<file path="src/rtl/seg_pkg.sv">
// Shared definitions for the scanned seven-segment display: segment glyphs
// (gfedcba, active-high), digit-slot names and the decoder's special codes.
package seg_pkg;

    localparam logic [6:0] SEG_0     = 7'b0111111;
    localparam logic [6:0] SEG_1     = 7'b0000110;
    localparam logic [6:0] SEG_2     = 7'b1011011;
    localparam logic [6:0] SEG_3     = 7'b1001111;
    localparam logic [6:0] SEG_4     = 7'b1100110;
    localparam logic [6:0] SEG_5     = 7'b1101101;
    localparam logic [6:0] SEG_6     = 7'b1111101;
    localparam logic [6:0] SEG_7     = 7'b0000111;
    localparam logic [6:0] SEG_8     = 7'b1111111;
    localparam logic [6:0] SEG_9     = 7'b1101111;
    localparam logic [6:0] SEG_U     = 7'b0111110;
    localparam logic [6:0] SEG_D     = 7'b1011110;
    localparam logic [6:0] SEG_BLANK = 7'b0000000;

    // Decoder codes beyond the decimal digits
    localparam logic [3:0] CODE_U     = 4'd10;
    localparam logic [3:0] CODE_D     = 4'd11;
    localparam logic [3:0] CODE_BLANK = 4'd15;

    // Digit slot index; slot 0 is the rightmost digit
    typedef enum logic [1:0] {
        DIG_ONES  = 2'd0,
        DIG_TENS  = 2'd1,
        DIG_SPARE = 2'd2,
        DIG_DIR   = 2'd3
    } dig_t;

endpackage

</file>
<file path="src/rtl/seg_decode.sv">
// Combinational map of a 4-bit display code to seven segments.
// 0..9 are decimal digits, 10 = "U", 11 = "d", everything else is blank.
module seg_decode
    import seg_pkg::*;
(
    input  logic [3:0] i_code,
    output logic [6:0] o_seg
);

    // Code-to-glyph lookup
    always_comb begin
        o_seg = SEG_BLANK;
        case (i_code)
            4'd0:    o_seg = SEG_0;
            4'd1:    o_seg = SEG_1;
            4'd2:    o_seg = SEG_2;
            4'd3:    o_seg = SEG_3;
            4'd4:    o_seg = SEG_4;
            4'd5:    o_seg = SEG_5;
            4'd6:    o_seg = SEG_6;
            4'd7:    o_seg = SEG_7;
            4'd8:    o_seg = SEG_8;
            4'd9:    o_seg = SEG_9;
            CODE_U:  o_seg = SEG_U;
            CODE_D:  o_seg = SEG_D;
            default: o_seg = SEG_BLANK;
        endcase
    end

endmodule

</file>
<file path="src/rtl/count_scan_display.sv">
// Four-digit multiplexed seven-segment driver for the up/down counter.
// Shows the counter value in decimal with a direction letter, and blanks
// the segments for a number of frames after the counter wraps.
module count_scan_display
    import seg_pkg::*;
#(
    parameter int unsigned SCAN_DIV     = 50000,
    parameter int unsigned FLASH_FRAMES = 8
) (
    input  logic       cp,
    input  logic       reset,
    input  logic [3:0] count,
    input  logic       dir,
    output logic [3:0] an,
    output logic [6:0] seg,
    output logic       wrap_flag
);

    localparam int unsigned      PRE_W   = (SCAN_DIV > 1) ? $clog2(SCAN_DIV) : 1;
    localparam logic [PRE_W-1:0] PRE_MAX = PRE_W'(SCAN_DIV - 1);
    localparam logic [7:0]       FL_LOAD = 8'(FLASH_FRAMES);

    logic [PRE_W-1:0] r_pre;
    dig_t             r_dig;
    logic [3:0]       r_snap_val;
    logic             r_snap_dir;
    logic [3:0]       r_prev;
    logic [7:0]       r_fl;

    logic             w_tick;
    logic             w_frame_start;
    dig_t             w_dig_next;
    logic [3:0]       w_val;
    logic             w_dir;
    logic [3:0]       w_code;
    logic [6:0]       w_seg;
    logic [3:0]       w_an_next;
    logic             w_wrap;
    logic [7:0]       w_fl_next;

    // Slot timing, digit selection, wrap detection and blanking-counter next state
    always_comb begin
        w_tick        = (r_pre == PRE_MAX);
        w_dig_next    = dig_t'(r_dig + 2'd1);
        w_frame_start = w_tick && (r_dig == DIG_DIR);

        // At frame start the digit about to be shown uses the value being captured now
        w_val = w_frame_start ? count : r_snap_val;
        w_dir = w_frame_start ? dir   : r_snap_dir;

        w_code = CODE_BLANK;
        case (w_dig_next)
            DIG_ONES:  w_code = (w_val >= 4'd10) ? (w_val - 4'd10) : w_val;
            DIG_TENS:  w_code = (w_val >= 4'd10) ? 4'd1 : CODE_BLANK;
            DIG_SPARE: w_code = CODE_BLANK;
            DIG_DIR:   w_code = w_dir ? CODE_U : CODE_D;
            default:   w_code = CODE_BLANK;
        endcase

        w_an_next = 4'b0001 << w_dig_next;

        w_wrap = ( dir && (r_prev == 4'd15) && (count == 4'd0)) ||
                 (!dir && (r_prev == 4'd0)  && (count == 4'd15));

        w_fl_next = r_fl;
        if (w_wrap)
            w_fl_next = FL_LOAD;
        else if (w_frame_start && (r_fl != '0))
            w_fl_next = r_fl - 8'd1;
    end

    seg_decode u_seg_decode (
        .i_code (w_code),
        .o_seg  (w_seg)
    );

    // Prescaler and digit index
    always_ff @(posedge cp or negedge reset) begin
        if (!reset) begin
            r_pre <= '0;
            r_dig <= DIG_DIR;
        end else if (w_tick) begin
            r_pre <= '0;
            r_dig <= w_dig_next;
        end else begin
            r_pre <= r_pre + PRE_W'(1);
        end
    end

    // Per-frame snapshot of the counter, and the one-cycle-old count for wrap detection
    always_ff @(posedge cp or negedge reset) begin
        if (!reset) begin
            r_snap_val <= '0;
            r_snap_dir <= 1'b0;
            r_prev     <= '0;
        end else begin
            r_prev <= count;
            if (w_frame_start) begin
                r_snap_val <= count;
                r_snap_dir <= dir;
            end
        end
    end

    // Blanking counter; the flag is registered from the same next-state value
    always_ff @(posedge cp or negedge reset) begin
        if (!reset) begin
            r_fl      <= '0;
            wrap_flag <= 1'b0;
        end else begin
            r_fl      <= w_fl_next;
            wrap_flag <= (w_fl_next != '0);
        end
    end

    // Pin registers: anodes step on each tick; segments blank whenever blanking is active
    always_ff @(posedge cp or negedge reset) begin
        if (!reset) begin
            an  <= '0;
            seg <= SEG_BLANK;
        end else begin
            if (w_tick)
                an <= w_an_next;
            // Blanking only ends at a frame start (a tick), so holding between ticks is safe
            if (w_fl_next != '0)
                seg <= SEG_BLANK;
            else if (w_tick)
                seg <= w_seg;
        end
    end

endmodule

</file>
<file path="config.mk">
export PLATFORM = ihp-sg13g2
export DESIGN_NAME = count_scan_display
export DESIGN_NICKNAME = d
export VERILOG_FILES = /design/src/rtl/seg_pkg.sv /design/src/rtl/seg_decode.sv /design/src/rtl/count_scan_display.sv
export SDC_FILE = /design/constraint.sdc
export NUM_CORES = 1
export LEC_CHECK = 0
export ABC_AREA = 0
export BUFFER_PORTS_ARGS = -buffer_cell sg13g2_buf_2
export CORE_MARGIN = 20
export CORE_UTILIZATION = 43
export DETAILED_ROUTE_END_ITERATION = 8
export GPL_TIMING_DRIVEN = 0
export HOLD_SLACK_MARGIN = 0.12
export PLACE_DENSITY = 0.67
export SYNTH_ARGS = -nofsm -noshare
export SYNTH_HDL_FRONTEND = slang
export SYNTH_SLANG_ARGS = --single-unit
</file>
<file path="constraint.sdc">
create_clock -name cp -period 1.85 [get_ports cp]
set_input_delay 0.0925 -clock cp [delete_from_list [all_inputs] [get_ports cp]]
set_output_delay 0.0925 -clock cp [all_outputs]
set_load 0.02 [all_outputs]
</file>
* Word-level counts from Yosys, hierarchy flattened
Memories as Yosys holds them, arrays and structs flattened. Cells that the tools add are included.
Cells by class: shift-type cells 1, reductions and logical operators 14, add/subtract/negate cells 4, order comparisons 1, mux-type cells 11, eq/ne operators 7
Operators with widths (number):
- $add 16x1->16 const B | 1
- $eq 16x16->1 const B | 1
- $mux 16 | 1
- $mux 8 | 2
- $pmux 4 s4 | 1
- $reduce_bool 8->1 | 2
- $mux 7 | 2
- $mux 4 | 3
- $eq 4x4->1 const B | 2
- $logic_not 4->1 | 2
- $sub 8x1->8 const B | 1
- $eq 2x2->1 const B | 3
- $logic_and 1x1->1 | 6
- $ge 4x4->1 const B | 1
- $shl 1x2->4 const A | 1
- $sub 4x4->4 const B | 1
- $add 2x1->2 const B | 1
- $eq 2x1->1 const B | 1
- $logic_not 2->1 | 1
- $mux 1 | 2
- $reduce_bool 2->1 | 1
- $logic_not 1->1 | 1
- $logic_or 1x1->1 | 1
Storage, ports and cells: output and inout port bits 12, bits of input ports 7, logic and storage cells 48, register bits after elaboration 47, memories kept 1, ROM bits 112
Memory list:
- (no name shown) | depth 16, width 7, read ports 1, clocked after Yosys merged registers in 0, write ports 0, RTL line seg_decode.sv:13 | case (i_code)

* Depth between registers and ports, before layout
Gate-level depths: netlist (run 1). An unclocked memory read counts as a cell.
word-level depth 9, depth in mapped cells 9, gate-level depth less buffers 7

* Hierarchy
From an unflattened synthesis (run 1), not the netlist that was laid out.
Second synthesis, totals: cells, all modules 248, area total of the unflattened synthesis 4481.5 um^2
By module, submodules not included:
- count_scan_display | times used 1, area an instance 4216.6 um^2, seq. area each 2302.5 um^2, cells each 223
- seg_decode | times used 1, area an instance 264.9 um^2, seq. area each 0.0 um^2, cells each 25

* Worst setup path before layout (run 1)
Ideal clock, no wire load.
path kind reg-to-reg, start register r_pre[1], end register seg[6], path slack 0.371 ns, buffers on the path 0, stages on the path, launching flop included 8, required time 1.731 ns, library setup time 0.119 ns, arrival 1.360 ns, period minus slack after synthesis 1.479 ns, path through dfrbpq_1 -> and4_1 -> and4_1 -> nand3_1 -> a221oi_1 -> mux2_1 -> mux2_1 -> a21o_1
On the way: word-level cells in the longest chain between the ends 9, elaborated cells on any way between the ends 18, those cells by class add/sub: 1; order compare: 1; eq/ne: 1; mux: 10; reduce/logical: 4; memory: 1
RTL lines:
- start, declared | RTL line count_scan_display.sv:23 | logic [PRE_W-1:0] r_pre;
- start signal, assigned | RTL line count_scan_display.sv:86 | r_pre <= r_pre + PRE_W'(1);
- $eq 16x16->1 * | RTL line count_scan_display.sv:43 | w_tick = (r_pre == PRE_MAX);
- $logic_and 1x1->1 | RTL line count_scan_display.sv:45 | w_frame_start = w_tick && (r_dig == DIG_DIR);
- $mux 4
- $sub 4x4->4 / $ge 4x4->1 (equally long branches) | RTL line count_scan_display.sv:53, count_scan_display.sv:54
- $mux 4, on equally long branches | RTL line count_scan_display.sv:53, count_scan_display.sv:54
- $pmux 4 s4 | RTL line count_scan_display.sv:52 | case (w_dig_next)
- $mem_v2 16x7
- $mux 7 | RTL line count_scan_display.sv:127 | else if (w_tick)
- $mux 7 | RTL line count_scan_display.sv:125 | if (w_fl_next != '0)
- end signal, assigned | RTL line count_scan_display.sv:128 | seg <= w_seg;
- end, declared | RTL line count_scan_display.sv:15 | output logic [6:0] seg,
Every way passes the cells marked *; elsewhere a longest branch is shown, timed or not. The select of a mux whose other input is x is not followed. A chain may end at the register's enable or synchronous reset.

* Worst setup path after layout (run 1)
Same ends and word-level chain as after synthesis.

==> impl_metrics.py, run 1 <==
metrics = {
    "floorplanning": {
        "row_count": 26,
        "io-pin-count": 19,
        "core_area_sq_um": 9910,
        "die_h_microns": 141,
        "die_w_microns": 141,
        "dieArea_sq_um": 20000,
        "start_util_pct": 44.5,
        "taps": 0,
    },
    "synthesis": {
        "avgSynthCellArea_sq_um": 17.4,
        "synthSimpleGateAreaFrac_pct": 26.8,
        "syn-num-nets": 261,
        "yosysTopAreaCell": "dfrbpq_1",
        "synth.area.top_cells": "dfrbpq_1, xnor2_1, nand2_1, nor2_1, o21ai_1",
        "synth_area_sq_um": 4410,
        "synth_cells": 254,
        "yosysMostFrequentCell": "dfrbpq_1",
        "synth-xor-area-share_pct": 6.91,
        "ys_seq_area_share_pct": 52.2,
        "synth_ff_type": "dfrbpq_1",
        "ys_ff_latch": 47,
        "ys_types": 29,
        "yosysWarnings": 1,
        "synthMuxAreaShare_pct": 2.88,
        "synth_common_cells": "dfrbpq_1, nand2_1, nor2_1",
        "synth_top_area_share_pct": 52.2,
        "synth_comb_area_leader": "simple AND/OR/NAND/NOR gates",
        "synth_compound_area_share_pct": 8.51,
    },
    "grt": {
        "antenna_found_initial": 0,
        "grt_pass1_wl_microns": 11400,
        "grt_pass1_vias": 1967,
        "grt_start_max_net_pins": 9,
        "track_usage_pct": 5.10,
        "grt_overflow": 0,
    },
    "placement": {
        "port_buffers": 18,
        "placed_area_sq_um": 4690,
        "dpl.hpwl_microns": 5440,
        "place.gp.congestion": 0.453,
    },
    "worst_setup_path": {
        "rr_worst_depth": 9,
        "arrival_ns": 1.86,
        "end_kind": "flop",
        "critPathKind": "reg2reg",
        "start_kind": "flop",
        "reg2reg_from": "r_pre[1]",
        "worstPathRequired_ns": 1.98,
        "r2r_setup_slack_ns": 0.12,
        "r2r-end": "seg[6]",
        "crit_fanout": 8,
    },
    "drt": {
        "wl_microns": 7070,
        "dr.first_iter.drc_count": 102,
        "vias": 1886,
        "ant_nets": 0,
        "drt_pre_antenna_iters": 4,
        "routed_via_density": 6.22,
        "route.detailed.wl_per_inst_microns": 23.3,
        "drc": 0,
    },
    "worst_hold_path": {
        "min_path_type": "reg2reg",
        "holdPathStages": 2,
        "holdPathEnd": "r_fl[7]",
        "hp-start": "r_fl[7]",
    },
    "sta": {
        "setup-violations-final": 0,
        "finClkSkew_ns": 0.00614,
        "maxSlewViolCount": 0,
        "timing.fmax_ghz": 0.577,
        "rsz0062_at_grt": "no",
        "finalHoldViolCount": 0,
        "setup_tns_ns": 0,
        "fin_crit_ns": 1.73,
        "fanout_violations": 0,
        "worst_pin_slew_ns": 0.441,
        "fin_crit_sh_pct": 93.6,
        "slew_headroom_pct": 82.4,
    },
    "cts": {
        "clkTransAtPathRegs_ns": 0.05,
        "clk_latency_ns": 0.23,
        "cts_max_level": 3,
        "cts_buffer_depth": 2,
        "cts_buffers": 9,
        "clock_sinks": 47,
        "cts-root-buf": "buf_4",
        "cts_tree": "done",
    },
    "run_status": {
        "outcome": "finished, final reports clean",
    },
    "cells_and_area": {
        "area_growth_pct": 11.4,
        "diodes": 0,
        "drive_gt1_share_pct": 12.9,
        "finish.utilization_pct": 49.6,
        "nets": 311,
        "post-route-cell-area_sq_um": 4920,
    },
    "job": {
        "cap_viol_max_count": 0,
    },
    "pwr": {
        "power.leakage_nw": 335,
        "p_per_area_nw_per_um2": 374,
        "ir_drop_mv": 3.42,
    },
}
[where the power goes]
group | total (mW) | internal, mW | switching [mW]
Clock | 0.390 | 0.180 | 0.210
Combinational | 0.0704 | 0.0327 | 0.0376
Sequential | 1.38 | 1.36 | 0.0143
Total | 1.84 | 1.58 | 0.262
[layer usage]
metal   GRT usage, %  wire (microns)  share of wire (%)  vias up
Metal5             0              14               0.20        -
Metal4             0             125                1.8        2
Metal3          7.83            3060                 43       24
Metal2          13.3            3870                 55      839
Metal1             -               -                  -     1021
[per-stage QoR]
stage / power (mW) / hold slack (ns) / setup slack, ns / std cells
after floorplan: 1.42 / 0.125 / 0.371 / 254
after CTS: 1.85 / 0.279 / 0.0394 / 303
final: 1.84 / 0.273 / 0.118 / 303
after global routing: 1.89 / 0.295 / 0.00914 / 303
after detailed placement: 1.46 / 0.210 / 0.0527 / 288
after global placement: 1.45 / 0.207 / 0.161 / 272
[timing repair]
action,CTS,global route
resized for setup,0,2
endpoints found under the setup margin,0,5
hold endpoints to repair,8,0
setup buffers,0,1
hold buffers,5,0
[area by class of cell]
class | instances | area [sq um]
fill | 567 | 4990
timing repair buffer | 40 | 372
clock buffer | 9 | 131
buffer | 8 | 70.8
inverter | 8 | 43.5
multi-input combinational | 190 | 1990
clock inverter | 1 | 5.44
sequential | 47 | 2300
[logic make-up after synthesis]
logic type / count (synthesis)
AND/OR/NAND/NOR: 127
flip-flops: 47
AO/OA/AOI/OAI: 35
XOR/XNOR: 21
buffers and inverters: 17
multiplexers: 7
[sequential cells by signal, indices dropped and copies added (netlist names)]
register	flops
r_pre	16
r_fl	8
seg	7
an	4
r_prev	4
r_snap_val	4
r_dig	2
r_snap_dir	1
wrap_flag	1
[critical path, cell delays in order, from the launching register on]
cell and delay (ns):
dfrbpq_1 0.21, and4_1 0.12, buf_2 0.09, buf_1 0.14, and3_1 0.12, and2_1 0.10
a221oi_1 0.39, mux2_1 0.25, mux2_1 0.11, a21o_1 0.10
[cells in the final DEF (no fill, tap or decap)]
cell           count
a21o_1             6
a21o_2             1
a21oi_1            5
a221oi_1           6
and2_1             9
and3_1             2
and3_2             1
and4_1             5
buf_1             19
buf_2             23
buf_4             10
dfrbpq_1          47
dlygate4sd3_1      5
inv_1              9
mux2_1             7
nand2_1           25
nand2b_1           8
nand3_1           13
nand4_1            9
nor2_1            25
nor2b_1            6
nor3_1             6
nor3_2             3
nor4_1             4
nor4_2             1
o21ai_1           17
or2_1              5
or3_1              2
or4_1              3
xnor2_1           15
xor2_1             6
[worst max path at each step]
stage,startpoint,to,slack (ns),cells after the start
CTS,r_pre[1],seg[3],0.04,10
floorplan,r_pre[1],seg[6],0.37,7
global route,r_pre[1],seg[6],0.009,9
finish,r_pre[1],seg[6],0.12,9
global placement,r_pre[0],seg[6],0.16,7
detailed placement,r_pre[1],seg[3],0.05,10
Power figures use the tool's default switching activity.
==> run 2: changes to the inputs <==
Settings changed: CORE_ASPECT_RATIO set to 0.6.
==> impl_metrics.py, run 2 (same netlist as run 1, synthesis figures left out) <==
metrics = {
    "run_status": {
        "outcome": "finished, final reports clean",
    },
    "worst_setup_path": {
        "crit_fanout": 8,
        "critPathKind": "reg2reg",
        "cp.depth": 9,
        "rr_worst_depth": 9,
        "start_kind": "flop",
        "end_kind": "flop",
        "critical_path.top_delay_family": "simple AND/OR/NAND/NOR gates",
        "arrival_ns": 1.79,
        "critPathBufInv": 2,
        "worstPathRequired_ns": 1.93,
        "path_cells": "and4_1 -> buf_2 -> buf_2 -> nand4_1 -> o21ai_1 -> a21o_1 -> xnor2_1 -> nor4_1 -> nor4_1",
        "critPathMaxStageDelay_ns": 0.23,
        "cp_slowest_cell": "dfrbpq_1",
    },
    "cells_and_area": {
        "top_regs": "r_pre (16), r_fl (8), seg (7)",
        "multi_input_area_sq_um": 2000,
        "nets": 315,
        "diodes": 0,
        "fill_cells": 576,
        "post-route-cell-area_sq_um": 4960,
        "seqCellArea_sq_um": 2300,
        "mostFrequentLayoutCell": "dfrbpq_1",
        "finish.utilization_pct": 50.2,
        "drive_gt1_share_pct": 13.4,
        "layout_common_cells": "dfrbpq_1, nor2_1, buf_2, nand2_1, buf_1",
        "largest_reg_flops": 16,
        "area_growth_pct": 12.3,
        "regMostFlops": "r_pre",
    },
    "sta": {
        "finalHoldViolCount": 0,
        "fin_crit_sh_pct": 92.5,
        "slew_headroom_pct": 83.1,
        "worst_pin_slew_ns": 0.423,
        "fanout_violations": 0,
        "setup_tns_ns": 0,
        "finClkSkew_ns": 0.00509,
        "timing.fmax_ghz": 0.585,
        "rsz0062_at_grt": "yes",
        "fin_crit_ns": 1.71,
        "setup-violations-final": 0,
        "maxSlewViolCount": 0,
    },
    "pwr": {
        "ir_drop_mv": 3.24,
        "p_per_area_nw_per_um2": 372,
        "seqPwrFrac_pct": 74.8,
        "clkPwrFrac_pct": 21.4,
        "power.internal_mw": 1.58,
        "p_sw_share_pct": 14.5,
        "switchingPower_uw": 267,
        "power.leakage_nw": 328,
        "total_power_mw": 1.84,
        "power_frac_comb_pct": 3.9,
    },
    "placement": {
        "port_buffers": 18,
        "place.gp.congestion": 0.476,
        "placed_area_sq_um": 4690,
        "dpl.hpwl_microns": 5800,
    },
    "drt": {
        "drc": 0,
        "wl_microns": 7490,
        "vias": 1924,
        "wirelength_metal2_microns": 3320,
        "metal3_length_microns": 4090,
        "routed_via_density": 6.27,
        "route.detailed.wl_per_inst_microns": 24.4,
        "wl_metal4_microns": 60,
        "dr.first_iter.drc_count": 81,
        "drt_pre_antenna_iters": 4,
        "ant_nets": 0,
    },
    "floorplanning": {
        "io-pin-count": 19,
        "core_area_sq_um": 9870,
        "taps": 0,
        "dieArea_sq_um": 20200,
        "die_w_microns": 171,
        "row_count": 20,
        "start_util_pct": 44.7,
        "die_h_microns": 118,
    },
    "cts": {
        "clk_latency_ns": 0.24,
        "clkTransAtPathRegs_ns": 0.04,
        "cts_tree": "done",
        "cts_buffers": 9,
        "clock_sinks": 47,
        "cts-root-buf": "buf_4",
        "cts_max_level": 3,
        "cts_buffer_depth": 2,
    },
    "grt": {
        "grt_start_max_net_pins": 9,
        "antenna_found_initial": 0,
        "grt_pass1_vias": 2047,
        "grt_overflow": 0,
        "grt_pass1_wl_microns": 12200,
        "track_usage_pct": 5.33,
    },
    "worst_hold_path": {
        "min_path_type": "in2async",
    },
    "job": {
        "cap_viol_max_count": 0,
    },
}
[run 2: repair_timing]
item / CTS / global route
setup buffers: 0 / 5
hold endpoints to repair: 9 / 0
endpoints found under the setup margin: 0 / 7
resized for setup: 0 / 4
hold buffers: 5 / 0
[run 2: power by group through the flow]
stage / combinational (mW) / sequential [mW] / clock, mW
6_report: 0.0711 / 1.38 / 0.394
5_1_grt: 0.0795 / 1.38 / 0.444
4_1_cts: 0.0704 / 1.38 / 0.407
3_5_place_dp: 0.0632 / 1.39 / 0
2_1_floorplan: 0.0320 / 1.39 / 0
3_3_place_gp: 0.0577 / 1.39 / 0
[run 2: cell type report]
cell class              count  share of cell area, %
flip-flops and latches     47                   46.4
clock buffers               9                   2.64
multi-input cells         190                   40.3
inverters                   8                  0.878
plain buffers               8                   1.43
repair buffers             44                   8.16
clock inverters             1                  0.110
[run 2: metrics by stage]
step | hold slack (ns) | cells | setup WS [ns]
6_report | 0.157 | 307 | 0.140
5_1_grt | 0.144 | 307 | -0.0198
4_1_cts | 0.151 | 303 | 0.0219
3_5_place_dp | 0.210 | 288 | 0.0423
3_3_place_gp | 0.213 | 272 | 0.135
2_1_floorplan | 0.125 | 254 | 0.371
[run 2: layer usage]
| layer | part of all wire [%] | GRT usage, % |
|---|---|---|
| Metal2 | 44 | 10.5 |
| Metal3 | 55 | 10.7 |
| Metal4 | 0.80 | 0 |
| Metal5 | 0.28 | 0 |
[run 2: path summary, 6_finish.rpt]
path	from	to	slack, ns
min reg2reg	r_fl[7]	r_fl[7]	0.28
min in group cp	r_fl[7]	r_fl[7]	0.28
max in group asynchronous	reset	r_fl[7]	1.39
max reg2reg	r_pre[0]	seg[0]	0.14
min	reset	seg[6]	0.16
max	r_pre[0]	seg[0]	0.14
[run 2: worst reg2reg max path: stages (launching register included)]
cell      delay (ns)
dfrbpq_1        0.23
and4_1          0.19
buf_2           0.11
buf_2           0.12
nand4_1         0.15
o21ai_1         0.20
a21o_1          0.22
xnor2_1         0.12
nor4_1          0.07
nor4_1          0.16
==> run 3: changes to the inputs <==
Settings changed: PLACE_DENSITY 0.67 to not set, PLACE_DENSITY_LB_ADDON set to 0.08.
==> impl_metrics.py, run 3 (same netlist as run 1, synthesis figures left out) <==
metrics = {
    "pwr": {
        "switchingPower_uw": 268,
        "power.leakage_nw": 325,
        "p_sw_share_pct": 14.5,
        "total_power_mw": 1.84,
        "p_per_area_nw_per_um2": 370,
        "power.internal_mw": 1.58,
        "ir_drop_mv": 6.62,
        "seqPwrFrac_pct": 74.7,
        "clkPwrFrac_pct": 21.4,
        "power_frac_comb_pct": 3.9,
    },
    "floorplanning": {
        "io-pin-count": 19,
        "taps": 0,
        "die_w_microns": 171,
        "start_util_pct": 44.7,
        "row_count": 20,
        "die_h_microns": 118,
        "dieArea_sq_um": 20200,
        "core_area_sq_um": 9870,
    },
    "sta": {
        "finalHoldViolCount": 0,
        "fin_crit_sh_pct": 92.1,
        "slew_headroom_pct": 87.8,
        "rsz0062_at_grt": "no",
        "setup-violations-final": 0,
        "maxSlewViolCount": 0,
        "setup_tns_ns": 0,
        "finClkSkew_ns": 0.00542,
        "fanout_violations": 0,
        "worst_pin_slew_ns": 0.306,
        "timing.fmax_ghz": 0.587,
        "fin_crit_ns": 1.70,
    },
    "worst_setup_path": {
        "start_kind": "flop",
        "r2r_setup_slack_ns": 0.15,
        "end_kind": "flop",
        "worstPathRequired_ns": 1.96,
        "crit_fanout": 8,
        "arrival_ns": 1.82,
        "rr_worst_depth": 10,
        "reg2reg_from": "r_pre[0]",
        "critPathKind": "reg2reg",
        "crit_start": "r_pre[0]",
    },
    "cells_and_area": {
        "nets": 315,
        "multi_input_area_sq_um": 2020,
        "top_regs": "r_pre (16), r_fl (8), seg (7)",
        "drive_gt1_share_pct": 15.3,
        "largest_reg_flops": 16,
        "post-route-cell-area_sq_um": 4980,
        "area_growth_pct": 12.9,
        "mostFrequentLayoutCell": "dfrbpq_1",
        "regMostFlops": "r_pre",
        "finish.utilization_pct": 50.5,
        "diodes": 0,
        "layout_common_cells": "dfrbpq_1, buf_2, nand2_1",
        "fill_cells": 584,
        "seqCellArea_sq_um": 2300,
    },
    "cts": {
        "cts-root-buf": "buf_4",
        "cts_buffers": 9,
        "cts_tree": "done",
        "cts_buffer_depth": 2,
        "clk_latency_ns": 0.23,
        "cts_max_level": 3,
        "clock_sinks": 47,
        "clkTransAtPathRegs_ns": 0.04,
    },
    "drt": {
        "vias": 1921,
        "route.detailed.wl_per_inst_microns": 25.1,
        "wl_microns": 7720,
        "drt_pre_antenna_iters": 4,
        "top_layer_used": "Metal4",
        "metal3_length_microns": 4300,
        "drc": 0,
        "wl_metal4_microns": 60,
        "routed_via_density": 6.26,
        "ant_nets": 0,
        "wirelength_metal2_microns": 3350,
        "dr.first_iter.drc_count": 81,
    },
    "run_status": {
        "outcome": "finished, final reports clean",
    },
    "grt": {
        "grt_pass1_wl_microns": 12400,
        "grt_pass1_vias": 2091,
        "grt_overflow": 0,
        "track_usage_pct": 5.44,
        "antenna_found_initial": 0,
        "grt_start_max_net_pins": 9,
    },
    "worst_hold_path": {
        "min_path_type": "in2async",
    },
    "job": {
        "cap_viol_max_count": 0,
    },
    "placement": {
        "dpl.hpwl_microns": 5930,
        "placed_area_sq_um": 4680,
        "place.gp.congestion": 0.473,
        "port_buffers": 18,
    },
}
-- run 3: cell types whose count changed in the layout (fill, tap and decap cells not counted) --
cell / change
buf_2: +2
nor2_2: +1
nor2b_2: +1
buf_1: -2
a21o_1: -1
nor4_1: -1
nor2_1: -1
nor4_2: +1
a21o_2: +1
nor2b_1: -1
-- run 3: final timing paths --
path,to
worst max-delay path,seg[3]
worst min-delay path,r_pre[14]
max in group asynchronous,r_pre[5]
min in group cp,an[2]
worst min register to register,an[2]
worst max register to register,seg[3]
-- run 3: power groups by stage --
stage	clock (mW)	sequential (mW)	combinational, mW
finish	0.395	1.38	0.0717
global route	0.450	1.38	0.0793
CTS	0.411	1.38	0.0708
detailed placement	0	1.39	0.0638
global placement	0	1.39	0.0586
floorplan	0	1.39	0.0320
-- run 3: through the flow --
| step | instances | worst slack [ns] | hold WS [ns] |
|---|---|---|---|
| 2_1_floorplan | 254 | 0.371 | 0.125 |
| 3_3_place_gp | 272 | 0.132 | 0.221 |
| 3_5_place_dp | 287 | 0.0285 | 0.223 |
| 4_1_cts | 302 | 0.0197 | 0.241 |
| 5_1_grt | 307 | 0.0152 | 0.234 |
| 6_report | 307 | 0.145 | 0.244 |
-- run 3: what timing repair did --
| item | in CTS | in global routing |
|---|---|---|
| hold buffers | 5 | 0 |
| endpoints found under the hold margin | 8 | 0 |
| gates resized for setup | 0 | 8 |
| setup endpoints to repair | 0 | 9 |
| setup buffers | 0 | 6 |
-- run 3: final cells by class --
type	instances	share of cell area, %
Sequential cell	47	46.2
Multi-Input combinational cell	190	40.5
Timing Repair Buffer	44	8.20
Clock buffer	9	2.62
Buffer	8	1.42
Inverter	8	0.874
Clock inverter	1	0.109
-- run 3: critical path, cell delays in order (launching register included) --
cell	delay, ns
dfrbpq_1	0.24
and4_1	0.18
buf_2	0.11
buf_2	0.13
nand4_1	0.15
buf_1	0.13
nor4_2	0.18
a21o_1	0.15
nor2b_1	0.11
a221oi_1	0.10
a21o_1	0.12
-- run 3: per-layer routing --
metal	up-vias	track usage [%]
Metal5	-	0
Metal2	888	10.6
Metal4	0	0.0684
Metal1	1025	-
Metal3	8	10.9
